Note: the PDK is modified. The flow below ran on IHP SG13G2 with a modified .lib file, in which the cells' delays, pin capacitances and power were randomly rescaled. The results are therefore not those of the original IHP SG13G2. The other PDK files (.lef, .gds, wire RC) are unchanged.

**config.mk**
```make
export PLATFORM = ihp-sg13g2
export DESIGN_NAME = reaction_timer_top
export DESIGN_NICKNAME = d
export VERILOG_FILES = /design/src/rtl/reaction_timer_top.sv
export SDC_FILE = /design/constraint.sdc
export NUM_CORES = 1
export LEC_CHECK = 0
export ABC_CLOCK_PERIOD_IN_PS = 2250
export BUFFER_PORTS_ARGS = -buffer_cell sg13g2_buf_2
export CAP_MARGIN = 0
export CORE_UTILIZATION = 40
export DETAILED_ROUTE_END_ITERATION = 16
export LIB_FILES = /design/modified/sg13g2_stdcell_typ_1p20V_25C.lib
export SYNTH_ARGS = -nofsm -noshare
export SYNTH_HDL_FRONTEND = slang
export SYNTH_SLANG_ARGS = --single-unit
```
**constraint.sdc**
```tcl
create_clock -name Clk -period 2.25 [get_ports Clk]
set_clock_uncertainty 0.15 [all_clocks]
set_input_delay 0.225 -clock Clk [delete_from_list [all_inputs] [get_ports Clk]]
set_output_delay 0.225 -clock Clk [all_outputs]
set_load 0.01 [all_outputs]
```
**src/rtl/reaction_timer_top.sv**
```systemverilog
// Reaction-time game: random delay, lamps on, measure button latency in ms.
// Also provides a free-running divided clock and the LFSR state for display.
module reaction_timer_top #(
   parameter int CLK_PER_MS = 50000,
   parameter int SLOW_MS    = 1000
) (
   input  logic        Clk,
   input  logic        Rst,
   input  logic        Start,
   input  logic        LCDAck,
   output logic [7:0]  LED,
   output logic [9:0]  ReactionTime,
   output logic        Cheat,
   output logic        Slow,
   output logic        Wait,
   output logic        LCDUpdate,
   output logic [12:0] RandomGen,
   output logic        ClkOut
);

   localparam int CW = (CLK_PER_MS > 2) ? $clog2(CLK_PER_MS) : 1;
   localparam logic [CW-1:0] CNT_LAST = CW'(CLK_PER_MS - 1);
   localparam logic [CW-1:0] CNT_HALF = CW'(CLK_PER_MS / 2 - 1);
   localparam logic [9:0]    SLOW_LIM = 10'(SLOW_MS);

   typedef enum logic [1:0] {S_IDLE, S_WAIT, S_TIMING, S_DONE} state_t;

   state_t        state, state_next;
   logic          rst_meta, rst_sync_n;
   logic [CW-1:0] div_cnt, pre_cnt;
   logic          start_q, start_edge, ms_tick;
   logic [11:0]   wait_cnt, wait_cnt_next, delay_ms, delay_next;
   logic [9:0]    rt_next;
   logic          cheat_next, slow_next;
   logic [7:0]    led_next;

   // NOTE: reset asserts asynchronously but releases only after two clock edges,
   // so every downstream flop leaves reset on the same clean edge.
   always_ff @(posedge Clk or negedge Rst) begin
      if (!Rst) begin
         rst_meta   <= 1'b0;
         rst_sync_n <= 1'b0;
      end else begin
         rst_meta   <= 1'b1;
         rst_sync_n <= rst_meta;
      end
   end

   assign start_edge = Start & ~start_q;
   assign ms_tick    = (pre_cnt == CNT_LAST);

   always_ff @(posedge Clk or negedge rst_sync_n) begin
      if (!rst_sync_n) begin
         div_cnt   <= '0;
         ClkOut    <= 1'b0;
         RandomGen <= 13'h0001;
         start_q   <= 1'b0;
      end else begin
         div_cnt   <= (div_cnt == CNT_LAST) ? '0 : div_cnt + 1'b1;
         if (div_cnt == CNT_HALF || div_cnt == CNT_LAST)
            ClkOut <= ~ClkOut;
         RandomGen <= {RandomGen[11:0],
                       RandomGen[12] ^ RandomGen[3] ^ RandomGen[2] ^ RandomGen[0]};
         start_q   <= Start;
      end
   end

   // NOTE: every always_comb output gets a default first so no path infers a latch.
   always_comb begin
      state_next    = state;
      rt_next       = ReactionTime;
      cheat_next    = Cheat;
      slow_next     = Slow;
      wait_cnt_next = wait_cnt;
      delay_next    = delay_ms;
      unique case (state)
         S_IDLE: if (start_edge) begin
            rt_next       = '0;
            cheat_next    = 1'b0;
            slow_next     = 1'b0;
            delay_next    = 12'd1000 + {1'b0, RandomGen[10:0]};
            wait_cnt_next = '0;
            state_next    = S_WAIT;
         end
         S_WAIT: if (start_edge) begin
            cheat_next = 1'b1;
            rt_next    = '0;
            state_next = S_DONE;
         end else if (ms_tick) begin
            if (wait_cnt + 12'd1 == delay_ms) state_next    = S_TIMING;
            else                              wait_cnt_next = wait_cnt + 12'd1;
         end
         // Timeout beats a press that lands on the same tick.
         S_TIMING: if (ms_tick && (ReactionTime + 10'd1 == SLOW_LIM)) begin
            rt_next    = SLOW_LIM;
            slow_next  = 1'b1;
            state_next = S_DONE;
         end else if (start_edge) begin
            state_next = S_DONE;
         end else if (ms_tick) begin
            rt_next = ReactionTime + 10'd1;
         end
         S_DONE:  if (LCDAck) state_next = S_IDLE;
         default: state_next = S_IDLE;
      endcase
   end

   always_comb begin
      led_next = 8'h00;
      case (state_next)
         S_IDLE:   led_next = 8'h01;
         S_TIMING: led_next = 8'hFF;
         default:  led_next = 8'h00;
      endcase
   end

   // Outputs are registered from the next state so they change with the state.
   always_ff @(posedge Clk or negedge rst_sync_n) begin
      if (!rst_sync_n) begin
         state        <= S_IDLE;
         pre_cnt      <= '0;
         wait_cnt     <= '0;
         delay_ms     <= '0;
         ReactionTime <= '0;
         Cheat        <= 1'b0;
         Slow         <= 1'b0;
         LED          <= 8'h01;
         Wait         <= 1'b0;
         LCDUpdate    <= 1'b0;
      end else begin
         state        <= state_next;
         if (state_next != state && (state_next == S_WAIT || state_next == S_TIMING))
            pre_cnt <= '0;
         else
            pre_cnt <= ms_tick ? '0 : pre_cnt + 1'b1;
         wait_cnt     <= wait_cnt_next;
         delay_ms     <= delay_next;
         ReactionTime <= rt_next;
         Cheat        <= cheat_next;
         Slow         <= slow_next;
         LED          <= led_next;
         Wait         <= (state_next == S_WAIT);
         LCDUpdate    <= (state_next == S_DONE);
      end
   end

endmodule

```
**ihp-sg13g2_excerpts/config.mk**
```make
# From ihp-sg13g2/config.mk (excerpt)
# The design's config.mk overrides what is set with ?=.
export DONT_USE_CELLS += \
sg13g2_lgcp_1 \
sg13g2_sighold \
sg13g2_slgcp_1 \
sg13g2_dfrbp_2
export IO_PLACER_V ?= Metal2
export IO_PLACER_H ?= Metal3
export CORE_MARGIN ?= 17.5
export PLACE_DENSITY ?= 0.65
export MIN_ROUTING_LAYER    ?= Metal2
export MAX_ROUTING_LAYER    ?= Metal5
```
**ihp-sg13g2_excerpts/tech.lef**
```lef
# From ihp-sg13g2/lef/sg13g2_tech.lef (excerpt)
LAYER Metal2
  TYPE ROUTING ;
  DIRECTION VERTICAL ;
  PITCH 0.48 ;
  WIDTH 0.20 ;
END Metal2
LAYER Metal3
  TYPE ROUTING ;
  DIRECTION HORIZONTAL ;
  PITCH 0.42 ;
  WIDTH 0.20 ;
END Metal3
LAYER Metal4
  TYPE ROUTING ;
  DIRECTION VERTICAL ;
  PITCH 0.48 ;
  WIDTH 0.20 ;
END Metal4
LAYER Metal5
  TYPE ROUTING ;
  DIRECTION HORIZONTAL ;
  PITCH 0.42 ;
  WIDTH 0.20 ;
END Metal5
# From ihp-sg13g2/lef/sg13g2_stdcell.lef (excerpt)
SITE CoreSite
  CLASS CORE ;
  SIZE 0.48 BY 3.78 ;
END CoreSite
```
**ihp-sg13g2_excerpts/setRC.tcl**
```tcl
# From ihp-sg13g2/setRC.tcl (excerpt)
# Resistance in kohm and capacitance in pF, per um of wire. Final timing uses extracted values instead.
set_layer_rc -layer Metal2 -resistance 2.53519E-03 -capacitance 1.69121E-04
set_layer_rc -layer Metal3 -resistance 1.54329E-03 -capacitance 1.82832E-04
set_layer_rc -layer Metal4 -resistance 6.31424E-04 -capacitance 1.66454E-04
set_layer_rc -layer Metal5 -resistance 6.84051E-04 -capacitance 8.57431E-05
set_wire_rc -signal -resistance 2.07259E-03 -capacitance 1.73072E-04
set_wire_rc -clock -resistance 2.48603E-03 -capacitance 1.44812E-04
```
**ihp-sg13g2_excerpts/modified/cells.lib**
```liberty
/* Modified .lib (not the original IHP SG13G2 values) */
/* Excerpt of the modified library that the flow read. Cells: for some kinds of gate, the type with
   the most total area after synthesis of the first run. Some cells of the worst setup path after
   layout of the first run are included. Delay tables are given for some arcs of that path, cut to
   the rows and columns near its slews and loads. Of an arc's conditions, only those that set its
   delay on the path are kept. Further tables are examples, with their first few index points only.
   Everything else is left out. */
/* /design/modified/sg13g2_stdcell_typ_1p20V_25C.lib (modified) */
library (sg13g2_stdcell_typ_1p20V_25C) {
  delay_model : table_lookup;
  capacitive_load_unit (1,pf);
  leakage_power_unit : "1pW";
  time_unit : "1ns";
  voltage_unit : "1V";
  nom_voltage : 1.2;
  power_lut_template (POWER_7x7ds1) {
    variable_1 : input_transition_time;
    variable_2 : total_output_net_capacitance;
  }
  lu_table_template (TIMING_DELAY_7x7ds1) {
    variable_1 : input_net_transition;
    variable_2 : total_output_net_capacitance;
  }
  power_lut_template (passive_POWER_7x1ds1) {
    variable_1 : input_transition_time;
  }
  cell (sg13g2_a21oi_1) {
    area : 9.072;
    cell_leakage_power : 122.49;
    pin (Y) {
      direction : "output";
      function : "!((A1*A2)+B1)";
      timing () {
        related_pin : "A1";
        timing_sense : negative_unate;
        timing_type : combinational;
        cell_rise (TIMING_DELAY_7x7ds1) {
          index_1 ("0.0186, 0.0966, 0.174");
          index_2 ("0.001, 0.0234");
          values ( \
            "0.0361209, 0.137601", \
            "0.0559388, 0.162595", \
            "0.0667872, 0.183608" \
          );
        }
      }
    }
    pin (A1) {
      direction : "input";
      capacitance : 0.00322489;
      rise_capacitance : 0.00319493;
      fall_capacitance : 0.00325485;
    }
    pin (A2) {
      direction : "input";
      capacitance : 0.00326295;
      rise_capacitance : 0.00331253;
      fall_capacitance : 0.00321338;
    }
    pin (B1) {
      direction : "input";
      capacitance : 0.00307977;
      rise_capacitance : 0.00315522;
      fall_capacitance : 0.00300434;
    }
  }
  cell (sg13g2_and3_1) {
    area : 12.7008;
    cell_leakage_power : 214.127;
    pin (X) {
      direction : "output";
      function : "(A*B*C)";
      timing () {
        related_pin : "A";
        timing_sense : positive_unate;
        timing_type : combinational;
        cell_rise (TIMING_DELAY_7x7ds1) {
          index_1 ("0.0186, 0.0966");
          index_2 ("0.001, 0.0234");
          values ( \
            "0.0701223, 0.129096", \
            "0.094926, 0.154298" \
          );
        }
      }
    }
    pin (A) {
      direction : "input";
      capacitance : 0.00273858;
      rise_capacitance : 0.00273089;
      fall_capacitance : 0.00274626;
    }
    pin (B) {
      direction : "input";
      capacitance : 0.00271556;
      rise_capacitance : 0.00276105;
      fall_capacitance : 0.00267007;
    }
    pin (C) {
      direction : "input";
      capacitance : 0.00272428;
      rise_capacitance : 0.00278274;
      fall_capacitance : 0.00266582;
    }
  }
  cell (sg13g2_buf_1) {
    area : 7.2576;
    cell_leakage_power : 148.928;
    pin (X) {
      direction : "output";
      function : "A";
      timing () {
        related_pin : "A";
        timing_sense : positive_unate;
        timing_type : combinational;
        cell_fall (TIMING_DELAY_7x7ds1) {
          index_1 ("0.0186, 0.0966, 0.174, 0.3294, 0.6408");
          index_2 ("0.001, 0.0234, 0.039");
          values ( \
            "0.0416317, 0.0852339, 0.112791", \
            "0.0675302, 0.112287, 0.139897", \
            "0.0832826, 0.129137, 0.156832", \
            "0.104853, 0.153725, 0.181346", \
            "0.133249, 0.187445, 0.215093" \
          );
        }
      }
    }
    pin (A) {
      direction : "input";
      capacitance : 0.00217285;
      rise_capacitance : 0.00220102;
      fall_capacitance : 0.00214469;
    }
  }
  cell (sg13g2_dfrbpq_1) {
    area : 48.9888;
    cell_leakage_power : 775.984;
    pin (Q) {
      direction : "output";
      function : "IQ";
      timing () {
        related_pin : "CLK";
        timing_sense : non_unate;
        timing_type : rising_edge;
        cell_rise (TIMING_DELAY_7x7ds1) {
          index_1 ("0.0186, 0.0966");
          index_2 ("0.0234, 0.039");
          values ( \
            "0.17946, 0.214546", \
            "0.210359, 0.245539" \
          );
        }
      }
    }
    pin (CLK) {
      direction : "input";
      capacitance : 0.00337901;
      rise_capacitance : 0.00362261;
      fall_capacitance : 0.00309481;
      internal_power () {
        rise_power (passive_POWER_7x1ds1) {
          index_1 ("0.0186, 0.0966, 0.174");
          values ( \
            "0.0107154, 0.0103407, 0.0103663" \
          );
        }
      }
    }
    pin (D) {
      direction : "input";
      capacitance : 0.00173194;
      rise_capacitance : 0.00171963;
      fall_capacitance : 0.00174426;
    }
    pin (RESET_B) {
      direction : "input";
      capacitance : 0.00620573;
      rise_capacitance : 0.00621784;
      fall_capacitance : 0.00619562;
    }
    ff (IQ,IQN) {
      clear : "RESET_B'";
      clocked_on : "CLK";
      next_state : "D";
    }
  }
  cell (sg13g2_inv_1) {
    area : 5.4432;
    cell_leakage_power : 61.7431;
    pin (Y) {
      direction : "output";
      function : "!(A)";
      timing () {
        related_pin : "A";
        timing_sense : negative_unate;
        timing_type : combinational;
        cell_rise (TIMING_DELAY_7x7ds1) {
          index_1 ("0.0186, 0.0966");
          index_2 ("0.001, 0.0234, 0.039");
          values ( \
            "0.0113106, 0.0466933, 0.0704754", \
            "0.0219084, 0.0700585, 0.0947881" \
          );
        }
      }
    }
    pin (A) {
      direction : "input";
      capacitance : 0.00263805;
      rise_capacitance : 0.00268566;
      fall_capacitance : 0.00259045;
    }
  }
  cell (sg13g2_mux2_1) {
    area : 18.144;
    cell_leakage_power : 354.728;
    pin (X) {
      direction : "output";
      function : "(!S*A0)+(S*A1)";
      timing () {
        related_pin : "S";
        timing_sense : negative_unate;
        timing_type : combinational;
        when : "(A0 * !A1)";
        cell_fall (TIMING_DELAY_7x7ds1) {
          index_1 ("0.174, 0.3294, 0.6408");
          index_2 ("0.001, 0.0234, 0.039");
          values ( \
            "0.12369, 0.165858, 0.189153", \
            "0.14322, 0.185448, 0.208679", \
            "0.171787, 0.21403, 0.237322" \
          );
        }
      }
    }
    pin (A0) {
      direction : "input";
      capacitance : 0.00278055;
      rise_capacitance : 0.00282301;
      fall_capacitance : 0.00273808;
    }
    pin (A1) {
      direction : "input";
      capacitance : 0.00288461;
      rise_capacitance : 0.0029269;
      fall_capacitance : 0.00284232;
    }
    pin (S) {
      direction : "input";
      capacitance : 0.00505031;
      rise_capacitance : 0.00509659;
      fall_capacitance : 0.00500403;
    }
  }
  cell (sg13g2_nand2_1) {
    area : 7.2576;
    cell_leakage_power : 121.868;
    pin (Y) {
      direction : "output";
      function : "!(A*B)";
      internal_power () {
        related_pin : "B";
        rise_power (POWER_7x7ds1) {
          index_1 ("0.0186, 0.0966, 0.174");
          index_2 ("0.001, 0.0234, 0.039");
          values ( \
            "0.00295395, 0.00317737, 0.00314", \
            "0.00272294, 0.00297123, 0.0029791", \
            "0.00289911, 0.00287784, 0.00293404" \
          );
        }
      }
    }
    pin (A) {
      direction : "input";
      capacitance : 0.0024819;
      rise_capacitance : 0.00251777;
      fall_capacitance : 0.00244603;
    }
    pin (B) {
      direction : "input";
      capacitance : 0.00256118;
      rise_capacitance : 0.00266259;
      fall_capacitance : 0.00245977;
    }
  }
  cell (sg13g2_nand3_1) {
    area : 9.072;
    pin (Y) {
      direction : "output";
      function : "!(A*B*C)";
      timing () {
        related_pin : "C";
        timing_sense : negative_unate;
        timing_type : combinational;
        cell_fall (TIMING_DELAY_7x7ds1) {
          index_1 ("0.0186, 0.0966, 0.174, 0.3294");
          index_2 ("0.001, 0.0234");
          values ( \
            "0.0571511, 0.192513", \
            "0.0828929, 0.223763", \
            "0.099889, 0.250183", \
            "0.123249, 0.295429" \
          );
        }
      }
    }
    pin (A) {
      direction : "input";
      capacitance : 0.0024766;
      rise_capacitance : 0.00250754;
      fall_capacitance : 0.00244567;
    }
    pin (B) {
      direction : "input";
      capacitance : 0.00258816;
      rise_capacitance : 0.00267882;
      fall_capacitance : 0.0024975;
    }
    pin (C) {
      direction : "input";
      capacitance : 0.00256209;
      rise_capacitance : 0.00266621;
      fall_capacitance : 0.00245796;
    }
  }
  cell (sg13g2_nor2_1) {
    area : 7.2576;
    cell_leakage_power : 79.6066;
    pin (Y) {
      direction : "output";
      function : "!(A+B)";
    }
    pin (A) {
      direction : "input";
      capacitance : 0.00261498;
      rise_capacitance : 0.00259047;
      fall_capacitance : 0.00263949;
    }
    pin (B) {
      direction : "input";
      capacitance : 0.00251039;
      rise_capacitance : 0.00257378;
      fall_capacitance : 0.00244699;
    }
  }
  cell (sg13g2_nor4_1) {
    area : 10.8864;
    pin (Y) {
      direction : "output";
      function : "!(A+B+C+D)";
      timing () {
        related_pin : "A";
        timing_sense : negative_unate;
        timing_type : combinational;
        cell_rise (TIMING_DELAY_7x7ds1) {
          index_1 ("0.0186, 0.0966");
          index_2 ("0.001, 0.0234");
          values ( \
            "0.0753155, 0.248691", \
            "0.0917547, 0.265637" \
          );
        }
      }
    }
    pin (A) {
      direction : "input";
      capacitance : 0.0025686;
      rise_capacitance : 0.00253906;
      fall_capacitance : 0.00259814;
    }
    pin (B) {
      direction : "input";
      capacitance : 0.00258258;
      rise_capacitance : 0.00257473;
      fall_capacitance : 0.00259042;
    }
    pin (C) {
      direction : "input";
      capacitance : 0.0025562;
      rise_capacitance : 0.00256811;
      fall_capacitance : 0.00254429;
    }
    pin (D) {
      direction : "input";
      capacitance : 0.00243603;
      rise_capacitance : 0.00251504;
      fall_capacitance : 0.00235703;
    }
  }
  cell (sg13g2_o21ai_1) {
    area : 9.072;
    cell_leakage_power : 140.57;
    pin (Y) {
      direction : "output";
      function : "!((A1+A2)*B1)";
      timing () {
        related_pin : "B1";
        timing_sense : negative_unate;
        timing_type : combinational;
        when : "(!A1 * A2)";
        cell_rise (TIMING_DELAY_7x7ds1) {
          index_1 ("0.0186, 0.0966");
          index_2 ("0.001, 0.0234, 0.039");
          values ( \
            "0.0220175, 0.0872449, 0.131167", \
            "0.0419933, 0.123695, 0.168572" \
          );
        }
      }
    }
    pin (A1) {
      direction : "input";
      capacitance : 0.00310183;
      rise_capacitance : 0.00318705;
      fall_capacitance : 0.00301661;
    }
    pin (A2) {
      direction : "input";
      capacitance : 0.00307335;
      rise_capacitance : 0.00324534;
      fall_capacitance : 0.00290137;
    }
    pin (B1) {
      direction : "input";
      capacitance : 0.00295286;
      rise_capacitance : 0.00303565;
      fall_capacitance : 0.00287007;
    }
  }
  cell (sg13g2_or2_1) {
    area : 9.072;
    cell_leakage_power : 95.3628;
    pin (X) {
      direction : "output";
      function : "(A+B)";
      timing () {
        related_pin : "A";
        timing_sense : positive_unate;
        timing_type : combinational;
        cell_rise (TIMING_DELAY_7x7ds1) {
          index_1 ("0.0186, 0.0966");
          index_2 ("0.001, 0.0234, 0.039");
          values ( \
            "0.0496027, 0.10766, 0.145881", \
            "0.0823068, 0.140825, 0.179092" \
          );
        }
      }
    }
    pin (A) {
      direction : "input";
      capacitance : 0.0029625;
      rise_capacitance : 0.00295116;
      fall_capacitance : 0.00297383;
    }
    pin (B) {
      direction : "input";
      capacitance : 0.00275654;
      rise_capacitance : 0.00281875;
      fall_capacitance : 0.00269432;
    }
  }
  cell (sg13g2_tiehi) {
    area : 7.2576;
    cell_leakage_power : 67.9373;
    pin (L_HI) {
      direction : "output";
      function : "1";
    }
  }
  cell (sg13g2_xnor2_1) {
    area : 14.5152;
    cell_leakage_power : 257.092;
    pin (Y) {
      direction : "output";
      function : "!(A^B)";
      timing () {
        related_pin : "A";
        timing_sense : non_unate;
        timing_type : combinational;
        cell_rise (TIMING_DELAY_7x7ds1) {
          index_1 ("0.0186, 0.0966");
          index_2 ("0.001, 0.0234");
          values ( \
            "0.042429, 0.145404", \
            "0.0639115, 0.170495" \
          );
        }
      }
      internal_power () {
        related_pin : "B";
        rise_power (POWER_7x7ds1) {
          index_1 ("0.0186, 0.0966, 0.174");
          index_2 ("0.001, 0.0234, 0.039");
          values ( \
            "0.00962514, 0.00958514, 0.00936677", \
            "0.00921714, 0.0094079, 0.00936154", \
            "0.00922389, 0.00942476, 0.00935822" \
          );
        }
      }
    }
    pin (A) {
      direction : "input";
      capacitance : 0.00511583;
      rise_capacitance : 0.00514603;
      fall_capacitance : 0.00508563;
    }
    pin (B) {
      direction : "input";
      capacitance : 0.00463036;
      rise_capacitance : 0.00464975;
      fall_capacitance : 0.00461098;
    }
  }
}
```
(results with the modified .lib)
Yosys cells after proc, flatten, opt, wreduce, memory -nomap -nowiden
Index checks and enable logic that the tools add are counted.
Cells by class
  $add $sub $neg: 5
  equality and inequality tests: 21
  muxes and demuxes: 27
  bitwise operators: 6
  reduce and logical (&&, ||, !) cells: 15
Operators with widths (number)
  $mux 12: 4
  $mux 16: 3
  $mux 10: 4
  $add 16x1->16 const B: 2
  $eq 16x16->1 const B: 2
  $pmux 12 s2: 1
  $pmux 10 s2: 1
  $eq 16x15->1 const B: 1
  $pmux 8 s2: 1
  $mux 2: 7
  $add 10x11->12 const A: 1
  $add 12x1->12 const B: 1
  $eq 12x12->1: 1
  $ne 2x2->1 const B: 6
  $add 10x1->10 const B: 1
  $eq 10x10->1 const B: 1
  $eq 2x2->1 const B: 4
  $pmux 2 s4: 1
  $ne 3x3->1 const B: 2
  $reduce_and 3->1: 2
  $reduce_bool 2->1: 3
  $reduce_and 5->1: 1
  $eq 2x1->1 const B: 2
  $logic_not 2->1: 2
  other kinds (12): 20
Storage, ports and cells
  flip-flop bits (word level): 97
  input port bits: 4
  output and inout bits: 36
  logic and storage cells: 90

Depth between registers and ports, before layout
Gate-level depths: netlist of the first run.
  depth in word-level cells: 10
  depth in mapped cells: 11
  mapped depth without buffers: 7

Least setup slack after synthesis of the first run
Ideal clock, no wire load.
  path type: reg-to-reg
  start point: register wait_cnt[2]
  end point: register state[1]
  setup time: 0.107 ns
  arrival: 1.057 ns
  data required time: 1.993 ns
  slack: 0.936 ns
  cell stages (with the launch flop): 12
  path buffers: 4
  clock period less this slack: 1.314 ns
  path through: dfrbpq_1 buf_8 nand3_1 buf_2 nor4_1 mux2_1 o21ai_1 nand4_1 buf_4 buf_16 or2_1 a221oi_1
Between the ends
  cells in the longest elaborated chain, start to end: 6
Ends and longest elaborated chain
  start, declared: RTL line 32  | logic [11:0] wait_cnt, wait_cnt_next, delay_ms, delay_next;
  start signal, assigned: RTL line 136  | wait_cnt <= wait_cnt_next;
  $add 12x1->12: RTL line 90  | if (wait_cnt + 12'd1 == delay_ms) state_next = S_TIMING;
  $eq 12x12->1: RTL line 90
  $mux 2: RTL line 90
  $mux 2: RTL line 89  | end else if (ms_tick) begin
  $mux 2: RTL line 85  | S_WAIT: if (start_edge) begin
  $pmux 2 s4: RTL line 76  | unique case (state)
  named net state_next[1]: RTL line 28  | state_t state, state_next;
  end signal, assigned: RTL line 131  | state <= state_next;
  end, declared: RTL line 28
The timed path passes the listed nets, and every way through them passes these cells.
A chain may end at the register's enable or synchronous reset.

Final worst setup path of the first run
  start point: register wait_cnt[2]
  end point: register wait_cnt[7]
Between the ends
  cells in the longest elaborated chain, start to end: 5
  elaborated cells between the ends (all ways): 8
  those cells by class: add/sub (1); eq/ne (2); mux (4); reduce/logical (1)
Ends and longest elaborated chain (RTL line)
  $add 12x1->12 *: 90, 91
  parallel branches: the longest is 4 deep, another holds $eq 12x12->1
Every way passes the cells marked *. The select of a mux whose other input is x is not followed.

Cells and area after synthesis of the first run, for the excerpt's cell types
Cells by type
  dfrbpq_1: number 91, area of all instances 4458.0 um^2
  xnor2_1: number 31, area of all instances 450.0 um^2
  nand2_1: number 49, area of all instances 355.6 um^2
  nor2_1: number 47, area of all instances 341.1 um^2
  o21ai_1: number 37, area of all instances 335.7 um^2
  nand3_1: number 35, area of all instances 317.5 um^2
  mux2_1: number 12, area of all instances 217.7 um^2
  buf_1: number 25, area of all instances 181.4 um^2
  nor4_1: number 11, area of all instances 119.8 um^2
  inv_1: number 20, area of all instances 108.9 um^2
  and3_1: number 8, area of all instances 101.6 um^2
  or2_1: number 11, area of all instances 99.8 um^2
  a21oi_1: number 10, area of all instances 90.7 um^2
  tiehi: number 1, area of all instances 7.3 um^2
  types not in the excerpt (19): number 124, area of all instances 1484.1 um^2
  all cells: number 512, area of all instances 8669.1 um^2

Worst setup path after layout of the first run, arc by arc
Loads are pin plus wire capacitance. Wire resistance can move a delay away from a plain table lookup.
Start of the path
  path type: reg-to-reg
  launch clock arrival: 0.2190 ns
Arcs
  dfrbpq_1: timing arc CLK->Q, edge in and out rise->rise, wire delay to the input 0.0000 ns, input slew 0.0221 ns, load capacitance 0.0313 pF, arc delay 0.1986 ns, output arrival 0.4176 ns
  nand3_1: timing arc C->Y, edge in and out rise->fall, wire delay to the input 0.0002 ns, input slew 0.1074 ns, load capacitance 0.0217 pF, arc delay 0.2166 ns, output arrival 0.6345 ns
  buf_1: timing arc A->X, edge in and out fall->fall, wire delay to the input 0.0003 ns, input slew 0.2009 ns, load capacitance 0.0172 pF, arc delay 0.1205 ns, output arrival 0.7554 ns
  nor4_1: timing arc A->Y, edge in and out fall->rise, wire delay to the input 0.0002 ns, input slew 0.0514 ns, load capacitance 0.0158 pF, arc delay 0.1971 ns, output arrival 0.9526 ns
  mux2_1: timing arc S->X, edge in and out rise->fall, wire delay to the input 0.0003 ns, input slew 0.2035 ns, load capacitance 0.0101 pF, arc delay 0.1444 ns, output arrival 1.0973 ns
  o21ai_1: timing arc B1->Y, edge in and out fall->rise, wire delay to the input 0.0002 ns, input slew 0.0350 ns, load capacitance 0.0056 pF, arc delay 0.0402 ns, output arrival 1.1376 ns
  nand4_1: timing arc B->Y, edge in and out rise->fall, wire delay to the input 0.0001 ns, input slew 0.0757 ns, load capacitance 0.0228 pF, arc delay 0.2677 ns, output arrival 1.4054 ns
  buf_1: timing arc A->X, edge in and out fall->fall, wire delay to the input 0.0000 ns, input slew 0.2749 ns, load capacitance 0.0281 pF, arc delay 0.1531 ns, output arrival 1.5586 ns
  buf_1: timing arc A->X, edge in and out fall->fall, wire delay to the input 0.0006 ns, input slew 0.0756 ns, load capacitance 0.0371 pF, arc delay 0.1290 ns, output arrival 1.6881 ns
  nand4_1: timing arc C->Y, edge in and out fall->rise, wire delay to the input 0.0001 ns, input slew 0.0948 ns, load capacitance 0.0041 pF, arc delay 0.0744 ns, output arrival 1.7626 ns
  nand4_1: timing arc C->Y, edge in and out rise->fall, wire delay to the input 0.0000 ns, input slew 0.0563 ns, load capacitance 0.0040 pF, arc delay 0.1156 ns, output arrival 1.8783 ns
At the end point
  arrival: 1.8783 ns
  data required time: 2.2094 ns
  slack: 0.3311 ns

(results with the modified .lib)
==> results of run 1 <==
-- cells in the mapped netlist (5+ instances only) --
| library cell | instances | area share (%) |
|---|---|---|
| inv_1 | 20 | 1.3 |
| nand2b_1 | 27 | 2.8 |
| nand3_1 | 35 | 3.7 |
| o21ai_1 | 37 | 3.9 |
| xor2_1 | 18 | 3.0 |
| mux2_1 | 12 | 2.5 |
| dfrbpq_1 | 91 | 51 |
| or2_1 | 11 | 1.2 |
| a21oi_1 | 10 | 1.0 |
| nor2_1 | 47 | 3.9 |
| nor3_1 | 11 | 1.2 |
| buf_1 | 25 | 2.1 |
| nor4_1 | 11 | 1.4 |
| and4_1 | 5 | 0.84 |
| nand4_1 | 17 | 2.1 |
| and2_1 | 6 | 0.63 |
| xnor2_1 | 31 | 5.2 |
| buf_2 | 8 | 0.84 |
| nand2_1 | 49 | 4.1 |
| and3_1 | 8 | 1.2 |
| nand3b_1 | 5 | 0.73 |
-- registers in the layout (all words and copies together), names as in the netlist, 2 cells and up --
| signal | count |
|---|---|
| pre_cnt | 16 |
| delay_ms | 12 |
| RandomGen | 13 |
| LED | 2 |
| wait_cnt | 12 |
| state | 2 |
| div_cnt | 16 |
| ReactionTime | 10 |
-- how the worst min path moves through the flow --
stage / end / slack (ns) / cells past startpoint
after CTS: rst_sync_n / 0.006 / 0
final: rst_sync_n / 0.005 / 0
after global routing: rst_sync_n / 0.007 / 0
after global placement: rst_sync_n / 0.002 / 0
after detailed placement: rst_sync_n / 0.001 / 0
after floorplan: rst_sync_n / -0.001 / 0
-- power by group through the flow --
stage                     registers, mW  clock network [mW]  logic, mW
after floorplan                    2.66                   0      0.855
final                              2.72                2.36      0.944
after detailed placement           2.74                   0      0.933
after global routing               2.76                2.45       1.04
after CTS                          2.73                2.38      0.942
after global placement             2.74                   0      0.906
-- per-layer routing --
metal / GRT usage [%] / share of wire (%) / vias to the layer above
Metal5: 0 / 0 / -
Metal4: 0.02702 / 2.3 / 0
Metal3: 8.236 / 41 / 80
Metal2: 15.95 / 57 / 1639
Metal1: - / - / 1899
-- kinds of logic (layout without fill, tap and decap cells) --
kind of cell              after synthesis  count (layout)
and+or+nand+nor                       246             246
DFF                                    91              91
buffers and inverters                  60             113
AOI/OAI and AO/OA                      53              53
xor gates and xnor gates               49              49
muxes                                  12              12
other                                   1               1
-- timing repair --
action                    4_1_cts  5_1_grt
hold endpoints to repair        3        0
hold buffers                    2        0
setup buffers                   0        0
-- final cells by class --
type,count,area [µm²],share of cell area [%]
tie,1,7.258,0.07503
sequential,91,4458,46.09
timing repair buffer,71,604.2,6.246
multi-input combinational,360,3672,37.97
clock buffer,22,821.9,8.497
inverter,20,108.9,1.125
-- layout by cell type (no fill, tap or decap), drive strengths merged, types with 5 or more instances in the layout --
| cell type | n |
|---|---|
| nor3 | 12 |
| nand4 | 17 |
| buf | 91 |
| and3 | 8 |
| dfrbpq | 91 |
| nand2b | 27 |
| nand2 | 50 |
| mux2 | 12 |
| nor4 | 12 |
| xnor2 | 31 |
| and2 | 6 |
| or2 | 11 |
| inv | 20 |
| xor2 | 18 |
| and4 | 5 |
| o21ai | 37 |
| a21oi | 10 |
| nand3b | 5 |
| nand3 | 35 |
| nor2 | 47 |
==> results.py, run 1 <==
metrics = {
    "synthesis": {
        "mappedNetlistArea_um2": 8669,
        "synthSimpleGateAreaFrac_pct": 25.81,
        "synth-compound-area-share_pct": 5.838,
        "synth-xor-area-share_pct": 8.204,
        "syn-instance-count": 512,
        "synth_cell_types": 33,
        "synth_comb_area_leader": "simple AND/OR/NAND/NOR gates",
        "synthFlopType": "dfrbpq_1",
        "syn_avg_cell_area_um2": 16.93,
        "syn-num-nets": 516,
        "synthMuxAreaShare_pct": 2.512,
        "ys_ff_latch": 91,
        "ys_seq_area_share_pct": 51.42,
        "yosysWarningCount": 1,
    },
    "setup_path": {
        "critPathRequiredTime_ns": 2.21,
        "crit_family": "simple AND/OR/NAND/NOR gates",
        "worst-path-stages": 10,
        "r2r_slack_ns": 0.33,
        "worst_path_largest_cell_delay_ns": 0.27,
        "cp-endpoint": "wait_cnt[7]",
        "path_max_fanout": 7,
        "crit-reg2reg-launch": "wait_cnt[2]",
        "crit_slowest_cell": "nand4_1",
        "critPathCaptureType": "register",
        "worstSetupStartpointType": "register",
        "reg2reg_to": "wait_cnt[7]",
        "rr_worst_depth": 10,
        "crit_start": "wait_cnt[2]",
        "path_buf_inv": 3,
        "path_cells": "nand3_1, buf_1, nor4_1, mux2_1, o21ai_1, nand4_1, buf_1, buf_1, nand4_1, nand4_1",
        "crit_type": "register to register",
        "crit_arrival_ns": 1.88,
    },
    "clock_tree": {
        "cts_buffer_depth": 2,
        "clock-sinks": 91,
        "cts_max_level": 4,
        "cts_resized": 0,
        "cts_tree": "built",
        "cts_made_buffers": 17,
        "clkSlewWorstSetupHoldPaths_ns": 0.02,
        "clk_latency_ns": 0.22,
        "ctsRootBufferMaster": "buf_8",
    },
    "global_routing": {
        "antenna_found_initial": 0,
        "grt.total_usage_pct": 5.831,
        "grt_pass1_wl_um": 22800,
        "overflow": 0,
        "grt_max_degree": 17,
        "grt_pass1_vias": 3623,
    },
    "power": {
        "clkPwrFrac_pct": 39.1,
        "power_mw": 6.027,
        "swShare_pct": 19.26,
        "seq_power_share_pct": 45.2,
        "max-vdd-ir-drop_mv": 4.791,
        "power_per_cell_area_nw_per_um2": 623.1,
        "p_leak_nw": 932.0,
        "pwr-share-comb_pct": 15.7,
        "p_int_mw": 4.865,
        "netSwitchingPower_mw": 1.161,
    },
    "sta": {
        "fmax_mhz": 521.1,
        "layout_min_cycle_time_ns": 1.919,
        "setup_viol": 0,
        "maxSlewViolCount": 0,
        "maxSlewHeadroom_pct": 83.17,
        "rsz0062_at_grt": "no",
        "holdWs_ns": 0.004807,
        "worst_slew_pin_slew_ns": 0.4220,
        "hold_viol": 0,
        "worst_slack_ns": 0.3311,
        "fin_crit_sh_pct": 85.28,
        "fin_tns_setup_ns": 0,
        "drv_fanout": 1,
    },
    "die": {
        "core_um2": 21100,
        "tap_cells": 0,
        "fp.dieW_um": 182.2,
        "ios": 40,
        "std_cell_rows": 38,
        "initial_core_util_pct": 41.09,
        "dieArea_um2": 33200,
        "die_y_um": 182.2,
    },
    "placed_design": {
        "placed_area_um2": 8818,
        "dp.final_hpwl_um": 10540,
        "io_buffers": 39,
        "gp_congestion": 0.4892,
        "place_worst_setup_slack_ns": 0.3208,
        "place_inst": 541,
    },
    "min_path": {
        "min_path_type": "register to register",
        "hp-start": "rst_meta",
    },
    "detailed_routing": {
        "wl_per_cell_um": 24.29,
        "metal2_length_um": 7832,
        "vias": 3618,
        "wl_metal4_um": 315,
        "drt-total-wl_um": 13730,
        "drtAntennaViolNets": 0,
        "dr.pass1.iters": 4,
        "drt_first_iter_violations": 242,
        "drc_errors": 0,
        "vias_per_cell": 6.404,
        "metal3_length_um": 5577,
    },
    "final_layout": {
        "postLayoutCellArea_um2": 9673,
        "drive_gt1_share_pct": 11.33,
        "nets": 566,
        "fin_util_pct": 45.85,
        "area_growth_pct": 11.57,
        "layout.cells.non_filler": 565,
        "antennaDiodeCount": 0,
        "nFillCells": 1226,
    },
    "status": {
        "status": "complete, but fails checks",
        "violations": "max-fanout violations",
    },
    "run": {
        "drv_cap": 0,
    },
}
(Power assumes the default switching activity.)
==> inputs of run 2 (changes only) <==
Settings changed: ABC_AREA set to 1, HOLD_SLACK_MARGIN set to 0.06.
(results with the modified .lib)
==> run 2 against run 1 <==
Die area shrank 4.2%. Largest cell class unchanged. Via count is 6.6% lower. The run still ends with max-fanout violations unresolved. Worst setup slack better by 0.24 ns. Register-to-register slack better by 0.24 ns. Cell count up 3.9%. Combinational power down 13%. Sequential cell count unchanged. Wire length down 9.3%. Synthesized cell count shrank 1.4%. Worst hold slack improved by 0.058 ns.
==> results.py, run 2 <==
metrics = {
    "run": {
        "drv_cap": 0,
    },
    "synthesis": {
        "ys_ff_latch": 91,
        "synthTopCellsByCount": "inv_1 (99), nor2_1 (98), dfrbpq_1 (91)",
        "yosys.area.top_type_share_pct": 54.22,
        "syn-num-nets": 509,
        "syn_avg_cell_area_um2": 16.28,
        "synth_top_cell_by_area": "dfrbpq_1",
        "yosysWarningCount": 1,
        "ys_seq_area_share_pct": 54.22,
        "synth_cell_types": 28,
        "synth_area_leaders": "dfrbpq_1 (54%), nor2_1 (8.6%), inv_1 (6.6%)",
        "mappedNetlistArea_um2": 8223,
        "syn-instance-count": 505,
        "yosysMostFrequentCell": "inv_1",
        "synthFlopType": "dfrbpq_1",
    },
    "power": {
        "max-vdd-ir-drop_mv": 6.750,
        "p_leak_nw": 842.3,
        "power_per_cell_area_nw_per_um2": 606.4,
    },
    "clock_tree": {
        "cts_buffer_depth": 2,
        "cts_resized": 0,
        "clk_latency_ns": 0.22,
        "cts_made_buffers": 17,
        "cts_tree": "built",
        "ctsRootBufferMaster": "buf_8",
        "clkSlewWorstSetupHoldPaths_ns": 0.02,
        "cts_max_level": 4,
        "clock-sinks": 91,
    },
    "sta": {
        "layout_min_cycle_time_ns": 1.675,
        "fmax_mhz": 597.1,
        "hold_viol": 0,
        "worst_slew_pin_slew_ns": 0.2277,
        "rsz0062_at_grt": "no",
        "maxSlewHeadroom_pct": 90.92,
        "fin_tns_setup_ns": 0,
        "setup_viol": 0,
        "maxSlewViolCount": 0,
        "fin_crit_sh_pct": 74.44,
        "drv_fanout": 1,
        "holdWs_ns": 0.06304,
        "worst_slack_ns": 0.5752,
    },
    "setup_path": {
        "crit_arrival_ns": 1.64,
        "crit_slowest_cell": "dfrbpq_1",
        "path_cells": "nand2_2, nor4_2, inv_2, nor4_2, inv_2, nor4_2, xnor2_1, xnor2_1, nor3_2, nor2_1, nor2_2, inv_2, nor3_2, buf_1, nor4_1",
        "worstSetupStartpointType": "register",
        "r2r_slack_ns": 0.58,
        "crit_family": "simple AND/OR/NAND/NOR gates",
        "critPathRequiredTime_ns": 2.22,
        "worst_path_largest_cell_delay_ns": 0.19,
        "rr_worst_depth": 15,
        "path_max_fanout": 8,
        "crit-reg2reg-launch": "wait_cnt[0]",
        "path_buf_inv": 4,
        "crit_type": "register to register",
        "reg2reg_to": "pre_cnt[3]",
        "critPathCaptureType": "register",
    },
    "detailed_routing": {
        "drc_errors": 0,
        "drt-total-wl_um": 12450,
        "drt_first_iter_violations": 190,
        "metal3_length_um": 4982,
        "vias": 3380,
        "wl_per_cell_um": 21.20,
        "metal2_length_um": 7185,
        "dr.pass1.iters": 4,
        "vias_per_cell": 5.758,
        "wl_metal4_um": 278,
        "drtAntennaViolNets": 0,
    },
    "placed_design": {
        "io_buffers": 39,
        "dp.final_hpwl_um": 9521,
        "place_worst_setup_slack_ns": 0.5798,
        "gp_congestion": 0.4838,
    },
    "min_path": {
        "hp-start": "div_cnt[1]",
        "whs_path_depth": 1,
        "min_path_type": "register to register",
        "holdPathEnd": "div_cnt[1]",
    },
    "global_routing": {
        "grt.total_usage_pct": 5.818,
        "grt_pass1_vias": 3569,
        "grt_pass1_wl_um": 21620,
        "antenna_found_initial": 0,
        "overflow": 0,
        "grt_max_degree": 17,
    },
    "die": {
        "dieArea_um2": 31820,
        "std_cell_rows": 37,
        "initial_core_util_pct": 41.10,
        "core_um2": 20010,
        "ios": 40,
        "tap_cells": 0,
        "die_y_um": 178.4,
        "fp.dieW_um": 178.4,
    },
    "status": {
        "status": "complete, but fails checks",
        "violations": "max-fanout violations",
    },
    "final_layout": {
        "antennaDiodeCount": 0,
        "drive_gt1_share_pct": 18.23,
        "nets": 588,
        "area_growth_pct": 16.90,
        "final_common_cell": "inv_1",
        "layout_common_cells": "inv_1 (99), nor2_1 (98), dfrbpq_1 (91)",
        "reg_top3": "div_cnt (16), pre_cnt (16), RandomGen (13)",
    },
}
[run 2: cell types whose count changed in the layout (fill, tap and decap cells not counted), moves of 16 or more]
cell	previous run	this run
nor4_2	1	17
nand2b_1	27	1
o21ai_1	37	1
nand3_1	35	4
nand2_1	49	9
inv_1	20	99
a21oi_1	10	40
nor2_1	47	98
[run 2: worst max path at each step]
stage | startpoint | to | cells past startpoint
after floorplan | rst_sync_n | Cheat | 0
after global placement | wait_cnt[0] | pre_cnt[2] | 20
after detailed placement | wait_cnt[0] | pre_cnt[3] | 15
after CTS | wait_cnt[0] | pre_cnt[3] | 15
after global routing | wait_cnt[0] | pre_cnt[3] | 20
final | wait_cnt[0] | pre_cnt[3] | 15
[run 2: per-layer routing]
| metal | share of wire [%] | vias up | global-route usage [%] |
|---|---|---|---|
| Metal1 | - | 1827 | - |
| Metal2 | 58 | 1494 | 15.50 |
| Metal4 | 2.2 | 0 | 0.07096 |
| Metal3 | 40 | 59 | 8.461 |
| Metal5 | 0 | - | 0 |
[run 2: kinds of logic (layout without fill, tap and decap cells)]
kind of cell           after synthesis  in the layout  synth area share [%]
AO/OA/AOI/OAI                       49             49                 5.624
XOR/XNOR                            33             33                 5.825
buffers and inverters              120            202                 9.091
flip-flops                          91             91                 54.22
other                                1              1               0.08826
AND/OR/NAND/NOR                    211            211                 25.16
[run 2: layout make-up]
cell class,instances,area (µm²)
Timing Repair Buffer,76,740.3
Multi-Input combinational cell,293,3010
Inverter,104,575.2
Fill cell,1167,10390
Sequential cell,91,4458
Clock buffer,22,821.9
Tie cell,1,7.258
[run 2: power breakdown]
part / internal (mW) / switching, mW
logic: 0.382 / 0.440
registers: 2.51 / 0.136
clock network: 1.84 / 0.516
[run 2: timing repair]
action / in CTS / in global routing
setup buffers: 0 / 0
endpoints found under the hold margin: 14 / 0
hold buffers: 13 / 0
[run 2: through the flow]
step	instances	power [mW]	instance area, µm²	util [%]
after floorplan	505	3.292	8223	-
after global placement	552	3.455	8578	42.88
after detailed placement	552	3.484	8578	42.88
after CTS	587	5.870	9613	48.05
after global routing	587	6.058	9613	48.05
final	587	5.829	9613	48.05
==> inputs of run 3 (changes only) <==
Settings changed: ABC_CLOCK_PERIOD_IN_PS 2250 to 1800.
Clock period 2.25 ns to 1.8 ns, I/O delays scaled along.
(results with the modified .lib)
==> run 3 against run 2 <==
The flow still finishes with violations (max-fanout violations). Global-route usage stayed put. Sequential share of layout area is 0.18 points lower. Final area is 0.43% higher. Utilization is 0.21 points higher. Clock power is 25% higher. Non-clock buffer count is 4 higher. Sequential cell count stayed put. Highest routed layer unchanged. Die area stayed put. First-iteration DRC count is 20% lower. Cell count is 0.68% higher.
==> results.py, run 3 (synthesis results as in run 2) <==
metrics = {
    "status": {
        "status": "complete, but fails checks",
        "violations": "max-fanout violations",
    },
    "clock_tree": {
        "cts_max_level": 4,
        "clk_latency_ns": 0.23,
        "ctsRootBufferMaster": "buf_8",
        "cts_buffer_depth": 2,
        "clkSlewWorstSetupHoldPaths_ns": 0.02,
        "postCtsSetupBuffers": 0,
        "cts_made_buffers": 17,
        "cts_tree": "built",
        "clock-sinks": 91,
    },
    "final_layout": {
        "drive_gt1_share_pct": 18.44,
        "area_growth_pct": 17.41,
        "reg_top3": "div_cnt (16), pre_cnt (16), RandomGen (13)",
        "final_common_cell": "inv_1",
        "seq_area_um2": 4460,
        "antennaDiodeCount": 0,
        "multi_input_area_um2": 3010,
        "layout_common_cells": "inv_1 (99), nor2_1 (98), dfrbpq_1 (90)",
        "nets": 592,
        "nFillCells": 1148,
    },
    "global_routing": {
        "grt_max_degree": 17,
        "grt_pass1_vias": 3560,
        "grt.total_usage_pct": 5.818,
        "overflow": 0,
        "grt_pass1_wl_um": 21440,
        "antenna_found_initial": 0,
    },
    "die": {
        "std_cell_rows": 37,
        "die_y_um": 178.4,
        "initial_core_util_pct": 41.10,
        "dieArea_um2": 31820,
        "ios": 40,
        "core_um2": 20010,
        "tap_cells": 0,
        "fp.dieW_um": 178.4,
    },
    "detailed_routing": {
        "vias_per_cell": 5.863,
        "drtAntennaViolNets": 0,
        "drc_errors": 0,
        "vias": 3465,
        "drt-total-wl_um": 12560,
        "drt_first_iter_violations": 152,
        "dr.pass1.iters": 4,
        "wl_per_cell_um": 21.24,
    },
    "setup_path": {
        "critPathRequiredTime_ns": 1.77,
        "worst-path-stages": 20,
        "critPathCaptureType": "register",
        "crit_family": "simple AND/OR/NAND/NOR gates",
        "crit_top_cell": "nor2_1",
        "worst_path_largest_cell_delay_ns": 0.19,
        "path_max_fanout": 6,
        "worstSetupStartpointType": "register",
        "crit_slowest_cell": "dfrbpq_1",
        "crit_start": "wait_cnt[0]",
        "rr_worst_depth": 20,
        "crit-reg2reg-launch": "wait_cnt[0]",
        "path_buf_inv": 5,
        "path_cells": "nand2_2, nor4_2, inv_2, nor2_1, nor2_1, nor2_1, nor2_1, nor3_1, nand2_1, nor3_1, inv_1, nor3_2, inv_2, nor3_2, nor2_1, nor2_2, inv_2, nor3_2, buf_1, nor4_2",
        "crit_arrival_ns": 1.63,
        "crit_type": "register to register",
    },
    "sta": {
        "worst_slew_pin_slew_ns": 0.2193,
        "hold_viol": 0,
        "setup_viol": 0,
        "maxSlewViolCount": 0,
        "layout_min_cycle_time_ns": 1.652,
        "maxSlewHeadroom_pct": 91.25,
        "fin_crit_sh_pct": 91.78,
        "rsz0062_at_grt": "no",
        "fmax_mhz": 605.3,
        "holdWs_ns": 0.05450,
        "fin_tns_setup_ns": 0,
        "drv_fanout": 1,
    },
    "power": {
        "p_int_mw": 5.930,
        "seq_power_share_pct": 45.3,
        "clkPwrFrac_pct": 40.4,
        "netSwitchingPower_mw": 1.370,
        "swShare_pct": 18.77,
        "max-vdd-ir-drop_mv": 10.14,
        "power_per_cell_area_nw_per_um2": 756.2,
        "pwr-share-comb_pct": 14.2,
        "p_leak_nw": 843.9,
    },
    "run": {
        "drv_cap": 0,
    },
    "min_path": {
        "hp-start": "RandomGen[9]",
        "min_path_type": "register to register",
        "whs_path_depth": 0,
    },
    "placed_design": {
        "io_buffers": 39,
        "dp.final_hpwl_um": 9332,
        "gp_congestion": 0.4878,
    },
}
run 3: cell types whose count changed in the layout (fill, tap and decap cells not counted), sizes merged:
cell         previous run  this run
buf                    85        88
dlygate4sd3            13        14
run 3: through the flow:
| stage | power, mW | worst slack (ns) | instance area, µm² | utilization, % | instances |
|---|---|---|---|---|---|
| 2_1_floorplan | 4.109 | 0.4363 | 8225 | - | 505 |
| 3_3_place_gp | 4.327 | 0.2663 | 8602 | 43.00 | 555 |
| 3_5_place_dp | 4.361 | 0.1374 | 8602 | 43.00 | 555 |
| 4_1_cts | 7.351 | 0.1323 | 9653 | 48.25 | 591 |
| 5_1_grt | 7.603 | 0.005988 | 9654 | 48.26 | 591 |
| 6_report | 7.301 | 0.1480 | 9654 | 48.26 | 591 |
run 3: worst paths after layout:
kind,endpoint,slack (ns)
hold / removal,RandomGen[10],0.05
setup reg to reg,pre_cnt[5],0.15
min in group asynchronous,RandomGen[9],0.14
hold reg to reg,RandomGen[10],0.05
setup / recovery,pre_cnt[5],0.15
max in group asynchronous,pre_cnt[14],0.80
run 3: worst reg2reg max path, delay by kind of cell, from the launching register on:
family / cells / stage delay [ns]
and+or+nand+nor: 15 / 0.99
DFF: 1 / 0.19
buffers and inverters: 5 / 0.24
run 3: timing repair:
action / CTS / global route
hold buffers: 14 / 0
endpoints found under the setup margin: 0 / 3
resized for setup: 0 / 1
hold endpoints to repair: 20 / 0
run 3: final cells by class:
class / count / share of cell area (%)
clock buffers: 22 / 8.513
inverters: 104 / 5.958
multi-input cells: 293 / 31.18
flip-flops and latches: 91 / 46.19
tie cells: 1 / 0.07517
repair buffers: 80 / 8.081
run 3: routing by layer:
metal | GRT usage (%) | wire length [µm] | vias to the layer above
Metal1 | - | - | 1843
Metal2 | 15.03 | 6996 | 1554
Metal3 | 8.804 | 5171 | 68
Metal4 | 0.09935 | 388 | 0
Metal5 | 0 | 0 | -
run 3: power groups by stage:
stage	clock, mW	combinational, mW	sequential, mW
floorplan	0	0.802	3.31
global placement	0	0.998	3.33
detailed placement	0	1.03	3.33
CTS	2.99	1.04	3.32
global route	3.08	1.17	3.35
finish	2.95	1.04	3.31
